<file path="src/rtl/mips_isa_pkg.sv">
// Shared MIPS ISA definitions: mnemonic codes, opcode/funct constants and field positions.
// Used by the program loader's encoder and by the CPU control decode.
package mips_isa_pkg;

  typedef enum logic [4:0] {
    MN_ADD  = 5'd0,
    MN_ADDU = 5'd1,
    MN_SUB  = 5'd2,
    MN_SUBU = 5'd3,
    MN_AND  = 5'd4,
    MN_OR   = 5'd5,
    MN_SLT  = 5'd6,
    MN_SLTU = 5'd7,
    MN_SLL  = 5'd8,
    MN_ADDI = 5'd9,
    MN_ORI  = 5'd10,
    MN_LW   = 5'd11,
    MN_SW   = 5'd12,
    MN_BEQ  = 5'd13,
    MN_J    = 5'd14,
    MN_JAL  = 5'd15
  } mnem_e;

  localparam logic [5:0] OP_RTYPE = 6'h00;
  localparam logic [5:0] OP_ADDI  = 6'h08;
  localparam logic [5:0] OP_ORI   = 6'h0D;
  localparam logic [5:0] OP_LW    = 6'h23;
  localparam logic [5:0] OP_SW    = 6'h2B;
  localparam logic [5:0] OP_BEQ   = 6'h04;
  localparam logic [5:0] OP_J     = 6'h02;
  localparam logic [5:0] OP_JAL   = 6'h03;

  localparam logic [5:0] FN_ADD  = 6'h20;
  localparam logic [5:0] FN_ADDU = 6'h21;
  localparam logic [5:0] FN_SUB  = 6'h22;
  localparam logic [5:0] FN_SUBU = 6'h23;
  localparam logic [5:0] FN_AND  = 6'h24;
  localparam logic [5:0] FN_OR   = 6'h25;
  localparam logic [5:0] FN_SLT  = 6'h2A;
  localparam logic [5:0] FN_SLTU = 6'h2B;
  localparam logic [5:0] FN_SLL  = 6'h00;

  localparam int OP_LSB = 26;
  localparam int RS_LSB = 21;
  localparam int RT_LSB = 16;
  localparam int RD_LSB = 11;
  localparam int SH_LSB = 6;

  typedef enum logic [1:0] {
    ST_IDLE = 2'd0,
    ST_LOAD = 2'd1,
    ST_DONE = 2'd2
  } load_state_e;

  // Non-R-type mnemonics return 0; the caller only uses this for R-type codes.
  function automatic logic [5:0] funct_of(input logic [4:0] code);
    logic [5:0] fn;
    fn = 6'h00;
    case (code)
      MN_ADD:  fn = FN_ADD;
      MN_ADDU: fn = FN_ADDU;
      MN_SUB:  fn = FN_SUB;
      MN_SUBU: fn = FN_SUBU;
      MN_AND:  fn = FN_AND;
      MN_OR:   fn = FN_OR;
      MN_SLT:  fn = FN_SLT;
      MN_SLTU: fn = FN_SLTU;
      MN_SLL:  fn = FN_SLL;
      default: fn = 6'h00;
    endcase
    return fn;
  endfunction

endpackage

</file>
<file path="src/rtl/mips_instr_encoder.sv">
// Combinational symbolic-fields to 32-bit MIPS word encoder with illegal/range flags.
// Define ENC_RANGE_CHECK_EN to flag out-of-range fields instead of silently truncating them.
module mips_instr_encoder
  import mips_isa_pkg::*;
(
  input  logic [4:0]  mnem,
  input  logic [4:0]  rs,
  input  logic [4:0]  rt,
  input  logic [4:0]  rd,
  input  logic [4:0]  shamt,
  input  logic [25:0] imm,
  output logic [31:0] word,
  output logic        illegal,
  output logic        range_err
);

  always_comb begin
    word      = '0;
    illegal   = 1'b0;
    range_err = 1'b0;
    case (mnem)
      MN_ADD, MN_ADDU, MN_SUB, MN_SUBU, MN_AND, MN_OR, MN_SLT, MN_SLTU: begin
        word[OP_LSB +: 6] = OP_RTYPE;
        word[RS_LSB +: 5] = rs;
        word[RT_LSB +: 5] = rt;
        word[RD_LSB +: 5] = rd;
        word[5:0]         = funct_of(mnem);
      end
      // SLL has no rs operand, so rs is forced to zero in the encoding.
      MN_SLL: begin
        word[OP_LSB +: 6] = OP_RTYPE;
        word[RT_LSB +: 5] = rt;
        word[RD_LSB +: 5] = rd;
        word[SH_LSB +: 5] = shamt;
        word[5:0]         = FN_SLL;
      end
      MN_ADDI, MN_ORI, MN_LW, MN_SW, MN_BEQ: begin
        case (mnem)
          MN_ADDI: word[OP_LSB +: 6] = OP_ADDI;
          MN_ORI:  word[OP_LSB +: 6] = OP_ORI;
          MN_LW:   word[OP_LSB +: 6] = OP_LW;
          MN_SW:   word[OP_LSB +: 6] = OP_SW;
          default: word[OP_LSB +: 6] = OP_BEQ;
        endcase
        word[RS_LSB +: 5] = rs;
        word[RT_LSB +: 5] = rt;
        word[15:0]        = imm[15:0];
      end
      MN_J, MN_JAL: begin
        word[OP_LSB +: 6] = (mnem == MN_J) ? OP_J : OP_JAL;
        word[25:0]        = imm;
      end
      default: illegal = 1'b1;
    endcase

`ifdef ENC_RANGE_CHECK_EN
    // ORI zero-extends, so only a clean zero upper half is acceptable there.
    if (!illegal) begin
      if ((mnem != MN_SLL) && (shamt != 5'd0))
        range_err = 1'b1;
      if ((mnem inside {MN_ADDI, MN_LW, MN_SW, MN_BEQ}) &&
          (imm[25:16] != 10'd0) && (imm[25:16] != {10{imm[15]}}))
        range_err = 1'b1;
      if ((mnem == MN_ORI) && (imm[25:16] != 10'd0))
        range_err = 1'b1;
    end
`endif
  end

endmodule

</file>
<file path="src/rtl/imem_enc_loader.sv">
// Streams symbolic instructions in, encodes them and writes them sequentially into instruction memory.
// Field range checking is enabled by defining ENC_RANGE_CHECK_EN (see mips_instr_encoder).
module imem_enc_loader
  import mips_isa_pkg::*;
#(
  parameter int AW   = 5,
  parameter int BASE = 0
) (
  input  logic          clk,
  input  logic          rst,
  input  logic          start,
  input  logic          in_valid,
  output logic          in_ready,
  input  logic [4:0]    in_mnem,
  input  logic [4:0]    in_rs,
  input  logic [4:0]    in_rt,
  input  logic [4:0]    in_rd,
  input  logic [4:0]    in_shamt,
  input  logic [25:0]   in_imm,
  input  logic          in_last,
  output logic          im_we,
  output logic [AW-1:0] im_addr,
  output logic [31:0]   im_wdata,
  output logic [AW:0]   count,
  output logic          done,
  output logic          full,
  output logic          err_illegal,
  output logic          err_range
);

  localparam logic [AW-1:0] BASE_ADDR = AW'(BASE);
  localparam logic [AW-1:0] LAST_ADDR = {AW{1'b1}};

  load_state_e   state;
  logic [AW-1:0] ptr;
  logic          pending_last;
  logic          ptr_end;
  logic [31:0]   enc_word;
  logic          enc_illegal;
  logic          enc_range;
  logic          xfer;

  mips_instr_encoder u_encoder (
    .mnem      (in_mnem),
    .rs        (in_rs),
    .rt        (in_rt),
    .rd        (in_rd),
    .shamt     (in_shamt),
    .imm       (in_imm),
    .word      (enc_word),
    .illegal   (enc_illegal),
    .range_err (enc_range)
  );

  // ptr_end stands in for the pointer stepping past the top word, so the address never wraps.
  assign in_ready = (state == ST_LOAD) && !pending_last && !ptr_end;
  assign xfer     = in_valid && in_ready;

  always_ff @(posedge clk) begin
    if (rst) begin
      state        <= ST_IDLE;
      ptr          <= BASE_ADDR;
      pending_last <= 1'b0;
      ptr_end      <= 1'b0;
      im_we        <= 1'b0;
      im_addr      <= BASE_ADDR;
      im_wdata     <= '0;
      count        <= '0;
      done         <= 1'b0;
      full         <= 1'b0;
      err_illegal  <= 1'b0;
      err_range    <= 1'b0;
    end else begin
      im_we <= 1'b0;
      if (((state == ST_IDLE) || (state == ST_DONE)) && start) begin
        state        <= ST_LOAD;
        ptr          <= BASE_ADDR;
        pending_last <= 1'b0;
        ptr_end      <= 1'b0;
        count        <= '0;
        done         <= 1'b0;
        full         <= 1'b0;
        err_illegal  <= 1'b0;
        err_range    <= 1'b0;
      end else if (state == ST_LOAD) begin
        // The final word is already strobing this cycle; finish one cycle after it.
        if (pending_last || ptr_end) begin
          state <= ST_DONE;
          done  <= 1'b1;
          full  <= ptr_end;
        end else if (xfer) begin
          if (in_last)
            pending_last <= 1'b1;
          if (enc_illegal) begin
            err_illegal <= 1'b1;
          end else if (enc_range) begin
            err_range <= 1'b1;
          end else begin
            im_we    <= 1'b1;
            im_addr  <= ptr;
            im_wdata <= enc_word;
            count    <= count + (AW+1)'(1);
            if (ptr == LAST_ADDR)
              ptr_end <= 1'b1;
            else
              ptr <= ptr + AW'(1);
          end
        end
      end
    end
  end

endmodule
</file>
<file path="config.mk">
export PLATFORM = asap7
export DESIGN_NAME = imem_enc_loader
export DESIGN_NICKNAME = d
export VERILOG_FILES = /design/src/rtl/mips_isa_pkg.sv /design/src/rtl/mips_instr_encoder.sv /design/src/rtl/imem_enc_loader.sv
export SDC_FILE = /design/constraint.sdc
export NUM_CORES = 1
export LEC_CHECK = 0
export ABC_AREA = 1
export BUFFER_PORTS_ARGS = -buffer_cell BUFx2_ASAP7_75t_R
export CORE_ASPECT_RATIO = 1.2
export CORE_MARGIN = 1.2
export CORE_UTILIZATION = 50
export CORNER = BC
export CTS_CLUSTER_DIAMETER = 15
export DETAILED_ROUTE_END_ITERATION = 8
export PLACE_DENSITY = 0.83
export SLEW_MARGIN = 20
export SYNTH_ARGS = -nofsm -noshare
export SYNTH_HDL_FRONTEND = slang
export SYNTH_SLANG_ARGS = --single-unit
</file>
<file path="constraint.sdc">
# times in ps, capacitances in fF
create_clock -name clk -period 220 [get_ports clk]
set_input_delay 44 -clock clk [delete_from_list [all_inputs] [get_ports clk]]
set_output_delay 44 -clock clk [all_outputs]
set_load 1 [all_outputs]
</file>
Yosys cells after proc, flatten, opt, wreduce, memory -nomap -nowiden
Memory sizes are Yosys's and may differ from the RTL's.
Index checks and enable logic that the tools add are counted.
{ "classes": {"n_addsub": 2, "n_eq_ne": 18, "muxes": 12, "bitwise_logic": 6, "reduce_logical": 29} }
{ "ops": {"columns": ["op", "n"], "rows": [
  ["$eq 5x4->1 const B", 8],
  ["$pmux 10 s3", 1],
  ["$pmux 6 s2", 2],
  ["$pmux 6 s4", 1],
  ["$eq 5x3->1 const B", 4],
  ["$pmux 5 s2", 2],
  ["$reduce_or 16->1", 1],
  ["$reduce_and 5->1", 3],
  ["$reduce_or 13->1", 1],
  ["$reduce_and 4->1", 3],
  ["$eq 5x2->1 const B", 2],
  ["$reduce_or 5->1", 2],
  ["$reduce_or 9->1", 1],
  ["$reduce_or 8->1", 1],
  ["$reduce_or 7->1", 1],
  ["$add 6x1->6 const B", 1],
  ["$mux 6", 1],
  ["$not 1->1", 6],
  ["$add 5x1->5 const B", 1],
  ["$eq 5x1->1 const B", 1],
  ["$eq 5x5->1 const B", 1],
  ["$logic_not 5->1", 1],
  ["$mux 1", 5],
  ["$logic_and 1x1->1", 4],
  ["8 further kinds", 13]
]} }
{ "word_totals": {"regBits": 55, "romBits": 80, "output_inout_bits": 49, "mem_count": 1} }
{ "mem_list": {"columns": ["memory", "words", "word_bits", "rd", "rd_ports_with_merged_regs", "write_ports", "line_no", "rtl"], "rows": [
  ["(no name shown)", 16, 5, 1, 0, 0, "mips_isa_pkg.sv:59", "case (code)"]
]} }

Longest topological paths before layout
Gate-level depths: netlist (run 1).
{ "depth": {"ltp_word": 6, "depth_mapped": 8, "depth_no_buf": 8} }

By module
Synthesis (run 1) repeated with hierarchy kept, for this count alone.
{ "hier_totals": {"hier_cells": 390, "hier_area_um2": 49.470} }
{ "modules_own_cells": {"columns": ["module", "n_inst", "cells_each", "area_per_inst_um2", "seq_area_each_um2"], "rows": [
  ["imem_enc_loader", 1, 276, 38.681, 16.330],
  ["mips_instr_encoder", 1, 114, 10.789, 0.000]
]} }

Worst setup path after synthesis (run 1)
No wires, ideal clock.
{ "synth_timing": {"kind": "input-to-reg", "start": "in in_mnem[2]", "end": "reg im_wdata[11]", "setup_ps": 15.3, "t_arrival_ps": 153.4, "required_ps": 204.7, "slack_ps": 51.4, "cell_stages": 8, "n_path_buf": 2, "path_cell_list": "BUFx6f > INVx1 > NAND3x1 > OR2x2 > BUFx6f > NAND2x2 > AOI21x1 > AOI21x1"} }
{ "synth_via": {"elab_chain_len": 3} }
{ "synth_lines": {"columns": ["item", "line_no", "rtl"], "rows": [
  ["start, declared", "imem_enc_loader.sv:14", "input logic [4:0] in_mnem,"],
  ["$eq 5x1->1, or another cell as far along", "mips_instr_encoder.sv:21", "case (mnem)"],
  ["$reduce_or 16->1 (no line), or another cell as far along", null, null],
  ["$reduce_and 5->1 (no line) or $pmux 10 s3 (tied branches)", null, null],
  ["end signal, assigned", "imem_enc_loader.sv:101", "im_wdata <= enc_word;"],
  ["end, declared", "imem_enc_loader.sv:23", "output logic [31:0] im_wdata,"]
]} }
Several ways; a longest one is shown, not always the timed one.
A chain may end at the register's enable or synchronous reset.

Worst setup path after layout (run 1)
{ "layout_timing": {"start": "reg state[1]", "end": "reg ptr[2]"} }
{ "layout_via": {"elab_chain_len": 5} }
{ "layout_lines": {"columns": ["item", "line_no", "rtl"], "rows": [
  ["start, declared", "imem_enc_loader.sv:34", "load_state_e state;"],
  ["start signal, assigned", "imem_enc_loader.sv:61", "state <= ST_IDLE;"],
  ["start signal, assigned", "imem_enc_loader.sv:76", "state <= ST_LOAD;"],
  ["start signal, assigned", "imem_enc_loader.sv:88", "state <= ST_DONE;"],
  ["$eq 2x1->1", "imem_enc_loader.sv:56, imem_enc_loader.sv:85", null],
  ["$logic_and 1x1->1 (2 in series)", "imem_enc_loader.sv:56", "assign in_ready = (state == ST_LOAD) && !pending_last && !ptr_end;"],
  ["$logic_and 1x1->1", "imem_enc_loader.sv:57", "assign xfer = in_valid && in_ready;"],
  ["$reduce_and 5->1 (no line)", null, null],
  ["end signal, assigned", "imem_enc_loader.sv:106", "ptr <= ptr + AW'(1);"],
  ["end, declared", "imem_enc_loader.sv:35", "logic [AW-1:0] ptr;"]
]} }
Several ways; a longest one is shown, not always the timed one.

==> flow_summary.toml, run 1 <==
[setup_path]
startpoint_type = "register"
required_ps = 262
critPathArrivalTime_ps = 240
slowest_delay_ps = 53
ff2ff_setup_slack_ps = 22
r2r-end = "ptr[2]"
cp_max_fo = 24
reg2reg_depth = 7
worstSetupEndpointType = "register"
r2r-start = "state[1]"
path_delay_family = "simple AND/OR/NAND/NOR gates"
critical_path_class = "register to register"
cp_num_buf_inv = 1
crit_path_start = "state[1]"
crit_path_top_delay_cell = "DFFHQNx1"
path_cells = "NAND2x2 > NOR2x2 > NAND3x2 > BUFx3 > NOR2x1 > NAND2x1 > AOI21x1"

[timing]
rsz0062_at_grt = "no"
final.min_clock_period_ps = 198
fin_tns_setup_ps = 0
final_max_slew_viol_count = 0
finalHoldViolations = 0
min_period_over_period_pct = 90.1
skew_ps = 5.15
final-setup-viol-count = 0
maxSlewHeadroom_pct = 78.0
worst_slack_ps = 21.7
max_freq_mhz = 5040
worstMarginPinSlew_ps = 70.5

[power_and_ir_drop]
p_leak_nw = 31.4
switchingPower_w = 0.000203
swShare_pct = 27.3
p_int_w = 0.000541
power.share.sequential_pct = 53.0
power_density_nw_per_um2 = 14100
ir_drop_mv = 3.93
clockPowerShare_pct = 28.3
combinationalPowerShare_pct = 18.7
power.total_w = 0.000744

[finish]
diodes = 0
fin_area_sq_um = 52.7
area_growth_syn_to_layout_pct = 19.3
fillers = 497
multi_input_area_sq_um = 22.5
drive_above_1_share_pct = 34.9
mostFrequentLayoutCells = "BUFx2 (107), INVx1 (73), DFFHQNx1 (54), AOI21x1 (50), NAND2x1 (43)"
seq_area_sq_um = 15.7
fin_nets = 520
final_common_cell = "BUFx2"

[yosys]
synth_area_sq_um = 44.2
synth_top_area_cell = "DFFHQNx1"
synthCells = 371
synth_top_area_share_pct = 35.6
syn_area_per_cell_sq_um = 0.119
synth_area_leaders = "DFFHQNx1 (36%), AOI21x1 (13%), NAND2x1 (8.5%)"
synthDistinctLibCells = 32
seq_area_frac_synth_pct = 35.6
yosys_warnings = 1
ys_seq_elements = 54

[placement]
dp_worst_setup_slack_ps = 27.5
globalplace.congestion = 0.540
dp_hpwl_microns = 706
place_area_sq_um = 51.9
numPortBuffers = 102

[min_path]
hold_depth = 3
worstHoldStart = "in_rs[3]"
hold_end = "im_wdata[24]"
hold_path.class = "primary input to register"

[floorplanning]
die_w_microns = 11.0
row_count = 37
core_sq_um = 85.2
floorplan.initialDensity_pct = 51.8
fp.dieH_microns = 12.7
io_pins = 105
die_area_sq_um = 139

[job]
cap_violations = 0

[clock_tree]
postCtsSetupBuffers = 0
postCtsResizedCells = 0
clk_latency_ps = 44
clk_pin_slew_ps = 36
cts_buffers = 5
cts_tree = "done"
clockBufferDepth = 2
clkSinkCount = 54
cts_max_level = 2
cts-hold-fix-buffers = 0
root_buffer = "BUFx2"

[drt]
drtAntennaViolNets = 0
drt-m2-wl_microns = 317
vias_per_cell = 6.01
wl_per_cell_microns = 1.66
wl_m4_microns = 86
wl_m3_microns = 418
totalWireLength_microns = 895
drc_errors = 0
drt_pass1_iterations = 4
drt_iter0_markers = 46
top_layer = "M5"
vias = 3233

[global_route]
grt-ovfl-total = 0
grt_usage_pct = 7.99
grt_first_pass_wirelength_microns = 1490
grt_pass1_vias = 3383
grt_max_degree = 38

[run_status]
status = "completed"
-- worst max-delay path by stage --
stage | end | slack [ps] | cells after the start
floorplan | im_wdata[11] | 51 | 8
global placement | im_wdata[23] | 30 | 8
detailed placement | ptr[2] | 27 | 7
CTS | in_ready | 28 | 3
global route | ptr[2] | 18 | 7
finish | ptr[2] | 22 | 7
-- area by class of cell --
cell class	count	share of cell area (%)
flip-flops and latches	54	29.9
repair buffers	106	14.8
tie cells	2	0.166
clock buffers	7	1.58
inverters	79	6.86
multi-input cells	216	42.7
well taps	74	4.09
-- metal layers --
metal / global-route usage, % / vias to the layer above
M1: - / 1334
M2: 16.6 / 1652
M3: 15.7 / 183
M4: 2.73 / 64
M5: 4.17 / 0
M6: 0 / 0
M7: 0 / -
-- state kept, by name, indices dropped and copies added (netlist names), 2 cells and up --
name      cells
count         6
im_addr       5
im_wdata     31
ptr           5
state         2
-- worst reg2reg max path: stages, from the launching register on --
cell	delay, ps
DFFHQNx1	53
NAND2x2	19
NOR2x2	14
NAND3x2	17
BUFx3	31
NOR2x1	37
NAND2x1	16
AOI21x1	10
-- kinds of logic after synthesis --
| kind of cell | Yosys count | synth area share [%] |
|---|---|---|
| buffers and inverters | 100 | 13.4 |
| other | 1 | 0.0990 |
| flip-flops | 54 | 35.6 |
| XOR/XNOR | 7 | 2.54 |
| AO/OA/AOI/OAI | 126 | 30.3 |
| AND/OR/NAND/NOR | 83 | 18.1 |
-- cell usage after synthesis --
cell	n
OR4x1	1
AO32x1	1
DFFHQNx1	54
NAND3x2	1
OAI21x1	12
AND3x1	4
OA21x2	20
BUFx3	4
BUFx6f	7
OA211x2	1
NAND2x1	43
TIELOx1	1
INVx3	2
INVx2	3
OA31x2	1
BUFx12f	1
AOI21x1	50
AND2x2	6
XNOR2x2	1
INVx5	1
OR2x2	1
NAND2x2	4
OAI22x1	1
BUFx2	9
NAND3x1	2
NOR3x1	1
INVx1	73
NOR2x1	19
AO21x1	39
XOR2x2	6
AO21x2	1
NOR2x2	1
-- power groups by stage --
| stage | combinational (W) | clock, W | sequential (W) |
|---|---|---|---|
| 2_1_floorplan | 0.000101 | 0 | 0.000408 |
| 3_3_place_gp | 0.000139 | 0 | 0.000409 |
| 3_5_place_dp | 0.000140 | 0 | 0.000409 |
| 4_1_cts | 0.000140 | 0.000214 | 0.000395 |
| 5_1_grt | 0.000147 | 0.000224 | 0.000396 |
| 6_report | 0.000139 | 0.000211 | 0.000395 |
-- stage by stage --
stage / std cells / utilization, % / hold WS (ps)
finish: 538 / 61.9 / 8.33
global route: 538 / 61.9 / 5.65
CTS: 538 / 61.9 / 7.33
detailed placement: 531 / 60.9 / 39.3
global placement: 531 / 60.9 / 39.5
floorplan: 372 / - / 37.5
No activity file was read; power rests on OpenSTA's default activity.
==> inputs of run 2 (changes only) <==
CELL_PAD_IN_SITES_DETAIL_PLACEMENT = 0   (was default)
CELL_PAD_IN_SITES_GLOBAL_PLACEMENT = 1   (was default)
CORE_UTILIZATION = 40   (was 50)
PLACE_DENSITY = 0.87   (was 0.83)
==> run 2 against run 1 <==
Against the previous run: critical path type unchanged; worst hold slack got worse by 0.29 ps; largest cell class unchanged; combinational power about the same; global-route usage decreased by 1.4 points; critical endpoint is now count[0]; utilization decreased by 12 points; clock skew decreased by 1.9 ps; clock-buffer cell count increased by 1.
==> flow_summary.toml, run 2 (synthesis results as in run 1) <==
[run_status]
status = "completed"

[setup_path]
worstSetupEndpointType = "register"
ff2ff_setup_slack_ps = 21
crit_end = "count[0]"
reg2reg_depth = 6
critPathArrivalTime_ps = 237
cp.depth = 6
crit_path_start = "state[1]"
path_delay_family = "simple AND/OR/NAND/NOR gates"
required_ps = 258
r2r-start = "state[1]"
r2r-end = "count[0]"
crit_path_top_delay_cell = "DFFHQNx1"
path_cells = "NAND2x2 > NOR2x2 > NAND3x2 > INVx5 > NAND2x1 > AND3x1"
startpoint_type = "register"
slowest_delay_ps = 50
critical_path_class = "register to register"
cp_num_buf_inv = 1
cp_max_fo = 37

[timing]
skew_ps = 3.24
rsz0062_at_grt = "no"
min_period_over_period_pct = 90.5
fin_tns_setup_ps = 0
maxSlewHeadroom_pct = 75.7
final-setup-viol-count = 0
final.min_clock_period_ps = 199
max_freq_mhz = 5030
finalHoldViolations = 0
final_max_slew_viol_count = 0
worstMarginPinSlew_ps = 77.7

[placement]
numPortBuffers = 102
dp_hpwl_microns = 717
globalplace.congestion = 0.525

[finish]
largest-register = "im_wdata"
largest_reg_flops = 31
drive_above_1_share_pct = 35.1
fin_nets = 520
fin_util_pct = 49.6
diodes = 0
mostFrequentLayoutCells = "BUFx2 (102), INVx1 (73), DFFHQNx1 (54), AOI21x1 (50), NAND2x1 (43)"
reg_top3 = "im_wdata (31), count (6)"
final_common_cell = "BUFx2"
area_growth_syn_to_layout_pct = 21.0

[drt]
drt_iter0_markers = 17
wl_m4_microns = 68
vias_per_cell = 5.89
vias = 3235
wl_per_cell_microns = 1.65
wl_m3_microns = 427
totalWireLength_microns = 908
drt-m2-wl_microns = 345
drc_errors = 0
drt_pass1_iterations = 2
drtAntennaViolNets = 0

[floorplanning]
die_w_microns = 12.0
core_sq_um = 108
io_pins = 105
row_count = 42
floorplan.initialDensity_pct = 41.0
die_area_sq_um = 167
fp.dieH_microns = 13.9

[global_route]
grt_usage_pct = 6.59
grt-ovfl-total = 0
grt_pass1_vias = 3267
grt_first_pass_wirelength_microns = 1460
grtUsagem2_pct = 13.3
gr-usage-m3_pct = 13.2
use_m4_pct = 2.34
grt-busiest-layer = "M2"
grt_max_degree = 38

[power_and_ir_drop]
p_int_w = 0.000604
switchingPower_w = 0.000210
power.total_w = 0.000814
combinationalPowerShare_pct = 17.1
clockPowerShare_pct = 34.5
power.share.sequential_pct = 48.4
power_density_nw_per_um2 = 15200
ir_drop_mv = 4.21
swShare_pct = 25.8
p_leak_nw = 31.8

[clock_tree]
clkSinkCount = 54
cts_max_level = 2
cts_buffers = 5
cts-hold-fix-buffers = 0
cts_tree = "done"
clk_pin_slew_ps = 23
postCtsSetupBuffers = 0
root_buffer = "BUFx4"
clockBufferDepth = 2
clk_latency_ps = 45
postCtsResizedCells = 0

[min_path]
worstHoldStart = "in_rt[1]"
hold_path.class = "primary input to register"

[job]
cap_violations = 0
[run 2: cell types whose count changed in the layout (fill, tap and decap cells not counted)]
cell / delta
BUFx12: -1
BUFx2: -5
BUFx24: +1
BUFx4: +5
BUFx4f: +1
[run 2: per-layer routing]
metal  vias up  part of all wire, %
M3         165                   47
M2        1672                   38
M1        1335                    -
M6           0                    0
M7           -                    0
M4          63                  7.5
M5           0                  7.3
[run 2: stage by stage]
step	cells	area (sq um)	setup slack, ps	hold WS (ps)
floorplan	372	44.2	51.4	37.5
global placement	541	52.2	27.3	39.5
detailed placement	541	52.2	23.4	39.3
CTS	549	53.5	25.3	7.48
global route	549	53.5	16.0	6.78
finish	549	53.5	21.0	8.04
[run 2: worst min path at each step]
| stage | to | slack, ps | cells after the start |
|---|---|---|---|
| final | im_wdata[17] | 8 | 3 |
| after detailed placement | im_addr[2] | 39 | 1 |
| after global placement | pending_last | 39 | 1 |
| after CTS | im_wdata[25] | 7 | 3 |
| after global routing | im_wdata[22] | 7 | 3 |
| after floorplan | im_addr[2] | 37 | 1 |
[run 2: layout make-up]
cell class,count,area (sq um)
Clock buffer,8,1.30
Fill cell,617,54.3
Inverter,79,3.62
Multi-Input combinational cell,216,22.5
Sequential cell,54,15.7
Tap cell,84,2.45
Tie cell,2,0.0875
Timing Repair Buffer,106,7.79
[run 2: power by group through the flow]
stage	sequential [W]	clock, W	combinational, W
6_report	0.000394	0.000281	0.000139
5_1_grt	0.000395	0.000293	0.000147
4_1_cts	0.000394	0.000285	0.000141
3_5_place_dp	0.000409	0	0.000141
3_3_place_gp	0.000409	0	0.000140
2_1_floorplan	0.000408	0	0.000101
[run 2: worst reg2reg max path, stage by stage (launching register included)]
cell and delay, ps:
DFFHQNx1 50, NAND2x2 18, NOR2x2 15, NAND3x2 25, INVx5 24, NAND2x1 38
AND3x1 22
